## config.mk

```make
export PLATFORM = asap7
export DESIGN_NAME = rr_arbiter8
export DESIGN_NICKNAME = d
export VERILOG_FILES = /design/src/rtl/arb_pkg.sv /design/src/rtl/rr_pick8.sv /design/src/rtl/rr_arbiter8.sv
export SDC_FILE = /design/constraint.sdc
export NUM_CORES = 1
export LEC_CHECK = 0
export ABC_AREA = 1
export ABC_CLOCK_PERIOD_IN_PS = 418
export BUFFER_PORTS_ARGS = -buffer_cell BUFx2_ASAP7_75t_R
export CORE_ASPECT_RATIO = 1.75
export CORE_MARGIN = 0.5
export CORE_UTILIZATION = 61
export CORNER = BC
export CTS_CLUSTER_DIAMETER = 20
export DETAILED_ROUTE_END_ITERATION = 8
export PLACE_DENSITY_LB_ADDON = 0.1
export SYNTH_ARGS = -nofsm -noshare
export SYNTH_HDL_FRONTEND = slang
export SYNTH_HIERARCHICAL = 1
export SYNTH_MINIMUM_KEEP_SIZE = 0
export SYNTH_SLANG_ARGS = --single-unit
```

## constraint.sdc

```tcl
# times in ps, capacitances in fF
create_clock -name clk -period 418 [get_ports clk]
set_input_delay 20.9 -clock clk [delete_from_list [all_inputs] [get_ports clk]]
set_output_delay 20.9 -clock clk [all_outputs]
set_load 1 [all_outputs]
```

## src/rtl/arb_pkg.sv

```systemverilog
// arb_pkg: shared constants, FSM state type and one-hot helper for the round-robin arbiter
package arb_pkg;
    localparam int N_REQ = 8;
    localparam int IDX_W = 3;

    typedef enum logic {ARB_IDLE, ARB_BUSY} arb_state_t;

    function automatic logic [N_REQ-1:0] idx2oh(input logic [IDX_W-1:0] i);
        return N_REQ'(1) << i;
    endfunction
endpackage

```

## src/rtl/rr_pick8.sv

```systemverilog
// rr_pick8: rotating-priority 8-to-3 encoder; first unmasked request at or after ptr
module rr_pick8 import arb_pkg::*; (
    input  logic [N_REQ-1:0] req,
    input  logic [IDX_W-1:0] ptr,
    input  logic [N_REQ-1:0] mask,
    output logic [IDX_W-1:0] idx,
    output logic             any
);
    logic [N_REQ-1:0]   m;
    logic [2*N_REQ-1:0] dbl;
    logic [IDX_W-1:0]   lo;

    assign m   = req & ~mask;
    assign dbl = {m, m} >> ptr;
    assign any = |m;
    assign idx = lo + ptr;

    // Descending scan so the lowest set bit of the rotated vector wins
    always_comb begin
        lo = '0;
        for (int i = N_REQ - 1; i >= 0; i--)
            if (dbl[i]) lo = IDX_W'(i);
    end
endmodule

```

## src/rtl/rr_arbiter8.sv

```systemverilog
// rr_arbiter8: round-robin arbiter for 8 requesters with grant hold and optional hold-limit preemption
module rr_arbiter8 import arb_pkg::*; #(
    parameter int HOLD_MAX = 16,
    parameter int CNT_W    = 5
) (
    input  logic             clk,
    input  logic             rst,
    input  logic             en,
    input  logic [N_REQ-1:0] req,
    output logic [N_REQ-1:0] gnt,
    output logic [IDX_W-1:0] gnt_idx,
    output logic             gnt_valid
);
    arb_state_t       state, state_n;
    logic [IDX_W-1:0] ptr, pick_idx;
    logic [N_REQ-1:0] mask;
    logic [CNT_W-1:0] cnt;
    logic             pick_any, preempt, keep, grant;

    rr_pick8 u_pick (.req(req), .ptr(ptr), .mask(mask), .idx(pick_idx), .any(pick_any));

    // Excluding the owner makes pick_any mean "someone else is waiting"
    assign mask    = (state == ARB_BUSY) ? idx2oh(gnt_idx) : '0;
    assign preempt = (HOLD_MAX != 0) && (cnt >= CNT_W'(HOLD_MAX - 1)) && pick_any;

    always_comb begin
        keep    = en && (state == ARB_BUSY) && req[gnt_idx] && !preempt;
        grant   = en && !keep && pick_any;
        state_n = (keep || grant) ? ARB_BUSY : ARB_IDLE;
    end

    always_ff @(posedge clk) begin
        if (rst) begin
            state     <= ARB_IDLE;
            gnt       <= '0;
            gnt_idx   <= '0;
            gnt_valid <= 1'b0;
            ptr       <= '0;
            cnt       <= '0;
        end else begin
            state     <= state_n;
            gnt_valid <= keep || grant;
            gnt       <= grant ? idx2oh(pick_idx) : (keep ? gnt : '0);
            cnt       <= keep ? ((cnt == '1) ? cnt : cnt + CNT_W'(1)) : '0;
            if (grant) begin
                gnt_idx <= pick_idx;
                ptr     <= pick_idx + IDX_W'(1);
            end
        end
    end
endmodule

```

## After elaboration in Yosys (flattened, before gate mapping)

Cells that the tools add are included.

| cells by class | value |
|---|---|
| add/sub/neg operators | 3 |
| magnitude comparators | 2 |
| eq/ne operators | 2 |
| shift-type cells | 3 |
| mux-type cells | 14 |
| bitwise operators | 3 |
| reduce and logical (&&, ||, !) cells | 11 |

Operators by type and width:

| kind | number |
|---|---|
| $mux W3 | 8 |
| $mux W8 | 3 |
| $shl A1 B3 Y8 const A | 2 |
| $shr A16 B3 Y8 | 1 |
| $and A8 B8 Y8 | 1 |
| $not A8 Y8 | 1 |
| $reduce_or A8 Y1 | 1 |
| $logic_and A1 B1 Y1 | 6 |
| $add A5 B1 Y5 const B | 1 |
| $eq A5 B5 Y1 const B | 1 |
| $ge A5 B4 Y1 const B | 1 |
| $lt A3 B4 Y1 const B | 1 |
| $add A3 B1 Y3 const B | 1 |
| $add A3 B3 Y3 | 1 |
| $bmux W1 S3 | 1 |
| $logic_not A1 Y1 | 2 |
| $mux W1 | 2 |
| $ne A2 B1 Y1 const B | 1 |
| $reduce_or A2 Y1 | 1 |
| $logic_or A1 B1 Y1 | 1 |
| $not A1 Y1 | 1 |

| word-level totals | value |
|---|---|
| register bits after elaboration | 21 |
| input port bits | 11 |
| output and inout bits | 12 |

## Logic depth before layout (Yosys ltp)

Gate-level depths: netlist of run 1.

| logic depth | value |
|---|---|
| depth after elaboration | 16 |
| mapped depth | 20 |

## Modules after synthesis

Netlist of run 1, hierarchy kept.

Modules (own cells, without submodules):

| module | times used | cells an instance | area each (sq um) |
|---|---|---|---|
| rr_arbiter8 | 1 | 171 | 20.295 |
| rr_pick8 | 1 | 156 | 16.271 |

## Worst setup path after synthesis of run 1

OpenSTA, ideal clock, no wires.

| timing path | value |
|---|---|
| path kind | reg2reg |
| from | register gnt_idx[0] |
| to | register ptr[2] |
| data arrival time | 383.7 ps |
| required time | 403.6 ps |
| slack | 19.8 ps |
| stages on the path, launching flop included | 21 |
| buffers on the path | 2 |
| path through | DFFHQNx1 > BUFx6f > INVx3 > AND4x1 > INVx1 > AOI21x1 > OAI21x1 > AOI21x1 > NOR2x1 > OAI21x1 > AOI21x1 > OAI21x1 > AND3x1 > FAx1 > XOR2x2 > XOR2x1 > BUFx2 > INVx1 > XOR2x2 > NAND3x1 > AOI21x1 |

| between the ends | value |
|---|---|
| longest elaborated chain between the ends | 15 |
| elaborated cells on any way between the ends | 25 |

Ends and longest elaborated chain:

| what | RTL line | RTL |
|---|---|---|
| start: declaration | rr_arbiter8.sv:11 | `output logic [IDX_W-1:0] gnt_idx,` |
| start signal: assignment | rr_arbiter8.sv:46 | `gnt_idx <= pick_idx;` |
| $shl A1 B3 Y8 * | arb_pkg.sv:9 | `return N_REQ'(1) << i;` |
| $mux W8 * | rr_arbiter8.sv:23 | `assign mask = (state == ARB_BUSY) ? idx2oh(gnt_idx) : '0;` |
| via mask[3] | rr_arbiter8.sv:16 | `logic [N_REQ-1:0] mask;` |
| $not A8 Y8 * | rr_pick8.sv:13 | `assign m = req & ~mask;` |
| $and A8 B8 Y8 * | rr_pick8.sv:13 |  |
| $shr A16 B3 Y8 * | rr_pick8.sv:14 | `assign dbl = {m, m} >> ptr;` |
| $mux W3 (7 in a row) | rr_pick8.sv:22 | `if (dbl[i]) lo = IDX_W'(i);` |
| $mux W3 * | rr_pick8.sv:22 |  |
| $add A3 B3 Y3 * | rr_pick8.sv:16 | `assign idx = lo + ptr;` |
| via pick_idx[2] | rr_arbiter8.sv:15 | `logic [IDX_W-1:0] ptr, pick_idx;` |
| $add A3 B1 Y3 * | rr_arbiter8.sv:47 | `ptr <= pick_idx + IDX_W'(1);` |
| end signal: assignment | rr_arbiter8.sv:47 |  |
| end: declaration | rr_arbiter8.sv:15 |  |

The timed path passes the listed nets; every way through them passes the cells marked *. The select of a mux whose other input is x is not followed.
A chain may end at the register's enable or synchronous reset.

## Final worst setup path of run 1

| timing path | value |
|---|---|
| from | register gnt_idx[1] |
| to | register ptr[2] |

Same word-level chain as after synthesis.

==> reports/metrics.csv, run 1 <==
metric;value;unit
outcome;finished clean;
FILL cells;344;
Cells after Synth;327;
vias in the first global route;2603;
CTS tree;done;
largest net degree at the start of global routing;18;
first-pass GRT wire length;1150;um
setup TNS;0;ps
Die X;6.85;um
register-to-register setup slack;18;ps
syn nets;339;
sequential area share after synthesis;15.9;%
Placed Area;39.0;sq um
Skew-Pair Late Insertion Delay;35;ps
Post-Route WL;685;um
GRT Util Overall;11.7;%
WL/cell;1.64;um
#FFs+latches synth;20;
top cell type by total area after synthesis;AOI21x1;
FMAX;2500;MHz
hpwl dp;585;um
ys async rst share;0;%
commonest cells after routing, fill and taps aside;61 x AOI21x1, 53 x OAI21x1, 52 x INVx1;
hold buffer count at cts;0;
register area;5.85;sq um
r2r worst-path depth;17;
Max Buffers Root-to-Sink;2;
area of the multi-input gates;25.8;sq um
drt first-iter violations;29;
worst r2r dst;ptr[2]$_SDFFE_PP0P_;
PD cells;19000;nW/um^2
Ys Warns;33;
Num CTS Buffers;3;
CTS Sinks;20;
Slew headroom;52.3;%
Hold Path Class;primary input to flop;
Diodes inserted;0;
commonest non-fill, non-tap cell in the layout;AOI21x1;
design area;39.4;sq um
Root Driver;BUFx2;
Final Power;0.000750;W
Crit path required time;443;ps
pins over their slew limit;0;
total gr overflow;0;
leakage;22.7;nW
Tcrit/Tclk final;95.7;%
post-synth top area share;19.5;%
reg2reg start;gnt_idx[1]$_SDFFE_PP0P_;
Hold Crit Endpoint;gnt[3]$_SDFFE_PP0P_;
Most used DFF post-synth;DFFHQNx1;
crit path capture type;flop;
Tightest Pin Transition;153;ps
area grow syn2layout;7.69;%
row count;37;
Die Area;77.0;sq um
GPL Wtd Cong;0.539;
Max VDD drop;0.0104;V
post-layout min period;400;ps
postcts setup bufs;0;
Remaining DRCs;0;
Crit Path Max Fanout;6;
synthesized area per cell;0.112;sq um
Mapped Area;36.6;sq um
Clock Skews;2.83;ps
startpoint types;flop;
core footprint;57.7;sq um
clk slew on worst S/H paths;26;ps
setup violators final;0;
fin util;68.2;%
Via-to-Cell Ratio;6.56;
Hold Crit Depth;2;
crit path DAT;425;ps
Hold Crit Start;rst;
max_cap viols;0;
Die Ht;11.2;um
via count;2737;
H-tree depth;1;
Antenna Nets Post-Route;0;
Final Hold Vio Count;0;
I/O Buffers;22;
# IOs;23;
count of cell types in the netlist;32;
WS Path Type;flop to flop;
nets@finish;356;
dominant cells by area after synthesis;AOI21x1 19%, OAI21x1 17%, DFFHQNx1 16%, NAND2x1 7.4%, NAND3x1 7.0%;
initial core utilization;63.4;%
unrepaired setup endpoints after global routing;false;
share of cells above drive strength 1;18.1;%
detailed-router iteration count before antenna repair;2;
timing repair:
action                                 in CTS  in global routing
endpoints found under the hold margin       0                  0
resized for setup                           0                  2
setup endpoints to repair                   0                  1
state kept, by name (all words and copies together) (netlist names):
signal and count:
cnt 5, gnt 8, gnt_idx 3, gnt_valid 1, ptr 3
area by class of cell:
cell class	instances	area share, %
well taps	74	5.48
inverters	60	7.44
flip-flops and latches	20	14.8
clock buffers	4	0.852
multi-input cells	230	65.5
repair buffers	29	5.92
cell usage after synthesis, types with 2 or more instances:
cell type   n
AND2x2      5
AND3x1      9
AND4x1      4
AO21x1     12
AO22x1      4
AOI21x1    61
BUFx12f     2
BUFx2       7
BUFx3       2
BUFx6f      3
DFFHQNx1   20
INVx1      53
INVx2       3
INVx3       2
NAND2x1    31
NAND2x2     4
NAND3x1    16
NOR2x1     17
OA21x2      4
OAI21x1    53
XOR2x2      4
stage by stage:
stage,setup slack [ps],hold slack [ps],cells
after floorplan,19.8,35.8,327
after global placement,19.2,46.0,413
after detailed placement,15.3,46.9,413
after CTS,10.8,11.1,417
after global routing,8.22,10.8,417
final,18.0,10.5,417
worst max path at each step:
| stage | from | endpoint | depth (start not counted) |
|---|---|---|---|
| 2_1_floorplan | gnt_idx[0]$_SDFFE_PP0P_ | ptr[2]$_SDFFE_PP0P_ | 20 |
| 3_3_place_gp | gnt_idx[1]$_SDFFE_PP0P_ | ptr[2]$_SDFFE_PP0P_ | 17 |
| 3_5_place_dp | gnt_idx[1]$_SDFFE_PP0P_ | ptr[2]$_SDFFE_PP0P_ | 17 |
| 4_1_cts | gnt_idx[0]$_SDFFE_PP0P_ | ptr[2]$_SDFFE_PP0P_ | 18 |
| 5_1_grt | gnt_idx[1]$_SDFFE_PP0P_ | ptr[2]$_SDFFE_PP0P_ | 17 |
| 6_report | gnt_idx[1]$_SDFFE_PP0P_ | ptr[2]$_SDFFE_PP0P_ | 17 |
cell families (layout without fill, tap and decap cells):
family	Yosys count	after routing	share of synthesized area (%)
flops	20	20	15.9
buf+inv	77	93	13.6
fa+ha+maj	1	1	0.558
simple gates	89	89	25.6
compound gates	135	135	42.1
xor+xnor	5	5	2.23
where the power goes:
part	leakage [nW]	switching [W]	internal, W
sequential	3.32	0.00000949	0.0000984
clock	0.217	0.0000232	0.0000155
combinational	19.1	0.000397	0.000206
metal layers:
| layer | share of wire, % | vias to the layer above | wire [um] | track usage, % |
|---|---|---|---|---|
| M5 | 4.5 | 0 | 31 | 4.55 |
| M3 | 63 | 103 | 430 | 30.2 |
| M1 | - | 1105 | - | - |
| M6 | 0 | 0 | 0 | 0 |
| M7 | 0 | - | 0 | 0 |
| M4 | 2.3 | 30 | 16 | 0.690 |
| M2 | 30 | 1499 | 207 | 20.1 |
worst max-delay path, stage by stage, from the launching register on:
cell and delay, ps:
DFFHQNx1 53, BUFx3 25, AND4x1 33, INVx1 17
AOI21x1 13, OAI21x1 10, AO21x1 23, NAND2x2 15
INVx1 10, OAI21x1 14, AND3x1 26, FAx1 19
XOR2x2 31, XOR2x1 31, INVx2 18, XOR2x2 29
NAND3x1 8, AOI21x1 12
Power figures use the tool's default switching activity.
==> inputs of run 2 (changes only) <==
--- a/config.mk
+++ b/config.mk
@@ -15,8 +15,7 @@
 export CTS_CLUSTER_DIAMETER = 20
 export DETAILED_ROUTE_END_ITERATION = 8
 export PLACE_DENSITY_LB_ADDON = 0.1
+export SLEW_MARGIN = 20
 export SYNTH_ARGS = -nofsm -noshare
 export SYNTH_HDL_FRONTEND = slang
-export SYNTH_HIERARCHICAL = 1
-export SYNTH_MINIMUM_KEEP_SIZE = 0
 export SYNTH_SLANG_ARGS = --single-unit
==> run 2 against run 1 <==
Net effect: wire length decreased by 15%; cell count decreased by 9.4%; register-to-register slack improved by 31 ps; clock power decreased by 11%; die area decreased by 7.3%; sequential share of layout area increased by 1.2 points; critical path depth unchanged; critical path type unchanged; critical endpoint unchanged; largest power group unchanged.
==> reports/metrics.csv, run 2 <==
metric;value;unit
outcome;finished clean;
max reg flops;8;
count of cell types in the netlist;35;
H-tree depth;1;
WS Path Type;flop to flop;
Hold Crit Endpoint;gnt_valid$_SDFF_PP0_;
Hold Crit Start;en;
post-synth top area share;17.4;%
WP buf/inv;1;
Top Family by Delay on Critical Path;simple AND/OR/NAND/NOR gates;
Post-Route WL;580;um
Critical-path top delay cell;DFFHQNx1;
Via-to-Cell Ratio;6.14;
Max Buffers Root-to-Sink;2;
unrepaired setup endpoints after global routing;false;
CTS tree;done;
WL/cell;1.53;um
total gr overflow;0;
Root Driver;BUFx2;
setup TNS;0;ps
crit path capture type;flop;
share of cells above drive strength 1;26.8;%
Die Area;71.4;sq um
Max VDD drop;0.00865;V
DR WL M4;14;um
WL M3;371;um
DR top layer;M5;
area grow syn2layout;8.39;%
cts repair resizes;0;
setup violators final;0;
I/O Buffers;22;
Remaining DRCs;0;
commonest non-fill, non-tap cell in the layout;NAND2x1;
commonest cells after routing, fill and taps aside;54 x NAND2x1, 42 x AOI21x1, 40 x OAI21x1;
first-pass GRT wire length;1020;um
Tightest Pin Transition;117;ps
Num CTS Buffers;3;
register-to-register setup slack;49;ps
# IOs;23;
largest net degree at the start of global routing;19;
max_cap viols;0;
vias in the first global route;2400;
GRT Util Overall;11.2;%
Crit Path Max Fanout;7;
ys async rst share;0;%
M2 Wirelength;181;um
CP cell instances;NOR2x2 > AOI21x1 > NAND2x1 > AND3x2 > OAI21x1 > NAND2x2 > AOI21x1 > OAI21x1 > NAND3x1 > FAx1 > XOR2x2 > NAND2x2 > NAND2x2 > NOR2x1 > NAND2x2 > INVx3 > NOR2x2;
Clock Skews;3.94;ps
Antenna Nets Post-Route;0;
r2r worst-path depth;17;
Commonest cells post-synth;54 x NAND2x1, 42 x AOI21x1, 40 x OAI21x1, 32 x INVx1, 20 x DFFHQNx1;
Mapped Area;33.5;sq um
clk slew on worst S/H paths;27;ps
most common cell in the netlist;NAND2x1;
hpwl dp;517;um
sequential area share after synthesis;17.4;%
initial core utilization;62.0;%
hold buffer count at cts;1;
leakage;21.6;nW
Skew-Pair Late Insertion Delay;35;ps
dominant cells by area after synthesis;DFFHQNx1 17%, AOI21x1 15%, NAND2x1 14%, OAI21x1 14%, NAND2x2 4.3%;
Most used DFF post-synth;DFFHQNx1;
row count;36;
pins over their slew limit;0;
Die X;6.60;um
max incr delay on CP;74;ps
Cells after DPL;373;
#FFs+latches synth;20;
worst r2r dst;ptr[2]$_SDFFE_PP0P_;
syn nets;301;
nets@finish;319;
reg2reg start;gnt_idx[1]$_SDFFE_PP0P_;
top cell type by total area after synthesis;DFFHQNx1;
Biggest register;gnt;
PD cells;20700;nW/um^2
detailed-router iteration count before antenna repair;2;
post-layout min period;369;ps
via count;2322;
Largest regs;gnt (8), cnt (5);
GPL Wtd Cong;0.540;
Slew headroom;63.3;%
crit path DAT;396;ps
CP dominant cell by count;NAND2x2;
FILL cells;344;
postcts setup bufs;0;
Hold Path Class;primary input to flop;
Layout Cells excl Fill;378;
core footprint;54.1;sq um
Die Ht;10.8;um
Crit path required time;445;ps
FMAX;2710;MHz
final worst slack;48.6;ps
Ys Warns;1;
drt first-iter violations;32;
Diodes inserted;0;
Place WS;48.7;ps
Final Hold Vio Count;0;
area of the multi-input gates;24.0;sq um
CTS Sinks;20;
startpoint types;flop;
Hold Crit Depth;3;
register area;5.83;sq um
synthesized area per cell;0.116;sq um
Tcrit/Tclk final;88.4;%
Cells after Synth;289;
[run 2: worst reg2reg max path, stage delays in order (launching register included)]
cell and delay [ps]:
DFFHQNx1 74, NOR2x2 27, AOI21x1 19, NAND2x1 16
AND3x2 26, OAI21x1 11, NAND2x2 19, AOI21x1 11
OAI21x1 14, NAND3x1 18, FAx1 26, XOR2x2 35
NAND2x2 12, NAND2x2 14, NOR2x1 12, NAND2x2 14
INVx3 7, NOR2x2 7
[run 2: worst max path at each step]
stage	start	endpoint	slack (ps)	cells past startpoint
6_report	gnt_idx[1]$_SDFFE_PP0P_	ptr[2]$_SDFFE_PP0P_	49	17
3_5_place_dp	gnt_idx[1]$_SDFFE_PP0P_	ptr[2]$_SDFFE_PP0P_	49	17
3_3_place_gp	gnt_idx[0]$_SDFFE_PP0P_	ptr[2]$_SDFFE_PP0P_	51	19
2_1_floorplan	gnt_idx[2]$_SDFFE_PP0P_	ptr[2]$_SDFFE_PP0P_	82	18
4_1_cts	gnt_idx[1]$_SDFFE_PP0P_	ptr[2]$_SDFFE_PP0P_	49	17
5_1_grt	gnt_idx[1]$_SDFFE_PP0P_	ptr[2]$_SDFFE_PP0P_	33	19
[run 2: logic make-up (layout without fill, tap and decap cells)]
kind of cell | after synthesis | after routing | synth area share [%]
compound gates | 102 | 102 | 35.6
xor+xnor | 4 | 4 | 1.91
fa+ha+maj | 1 | 1 | 0.609
buf+inv | 55 | 72 | 11.2
flops | 20 | 20 | 17.4
simple gates | 107 | 107 | 33.3
[run 2: layout make-up]
cell class	instances	area share [%]
clock inverter	1	0.201
inverter	42	6.14
multi-input combinational	214	65.9
clock buffer	3	0.602
timing repair buffer	26	5.33
tap	72	5.78
sequential	20	16.0
[run 2: power breakdown]
part | leakage, nW | total [W] | internal (W) | switching, W
Sequential | 3.27 | 0.000127 | 0.000103 | 0.0000235
Combinational | 18.1 | 0.000591 | 0.000201 | 0.000389
Clock | 0.179 | 0.0000343 | 0.0000111 | 0.0000232
Total | 21.6 | 0.000752 | 0.000316 | 0.000436
[run 2: metal layers]
layer	track usage, %	vias to the layer above
M4	0.784	24
M7	0	-
M5	2.55	0
M6	0	0
M3	29.0	69
M1	-	972
M2	20.2	1257
[run 2: per-stage QoR]
step	instance area [sq um]	total power (W)	utilization (%)	hold slack, ps
after floorplan	33.5	0.000686	-	34.8
after global placement	36.0	0.000719	66.6	36.1
after detailed placement	36.0	0.000722	66.6	36.0
after CTS	36.3	0.000755	67.2	9.48
after global routing	36.3	0.000784	67.2	8.74
final	36.3	0.000752	67.2	9.10
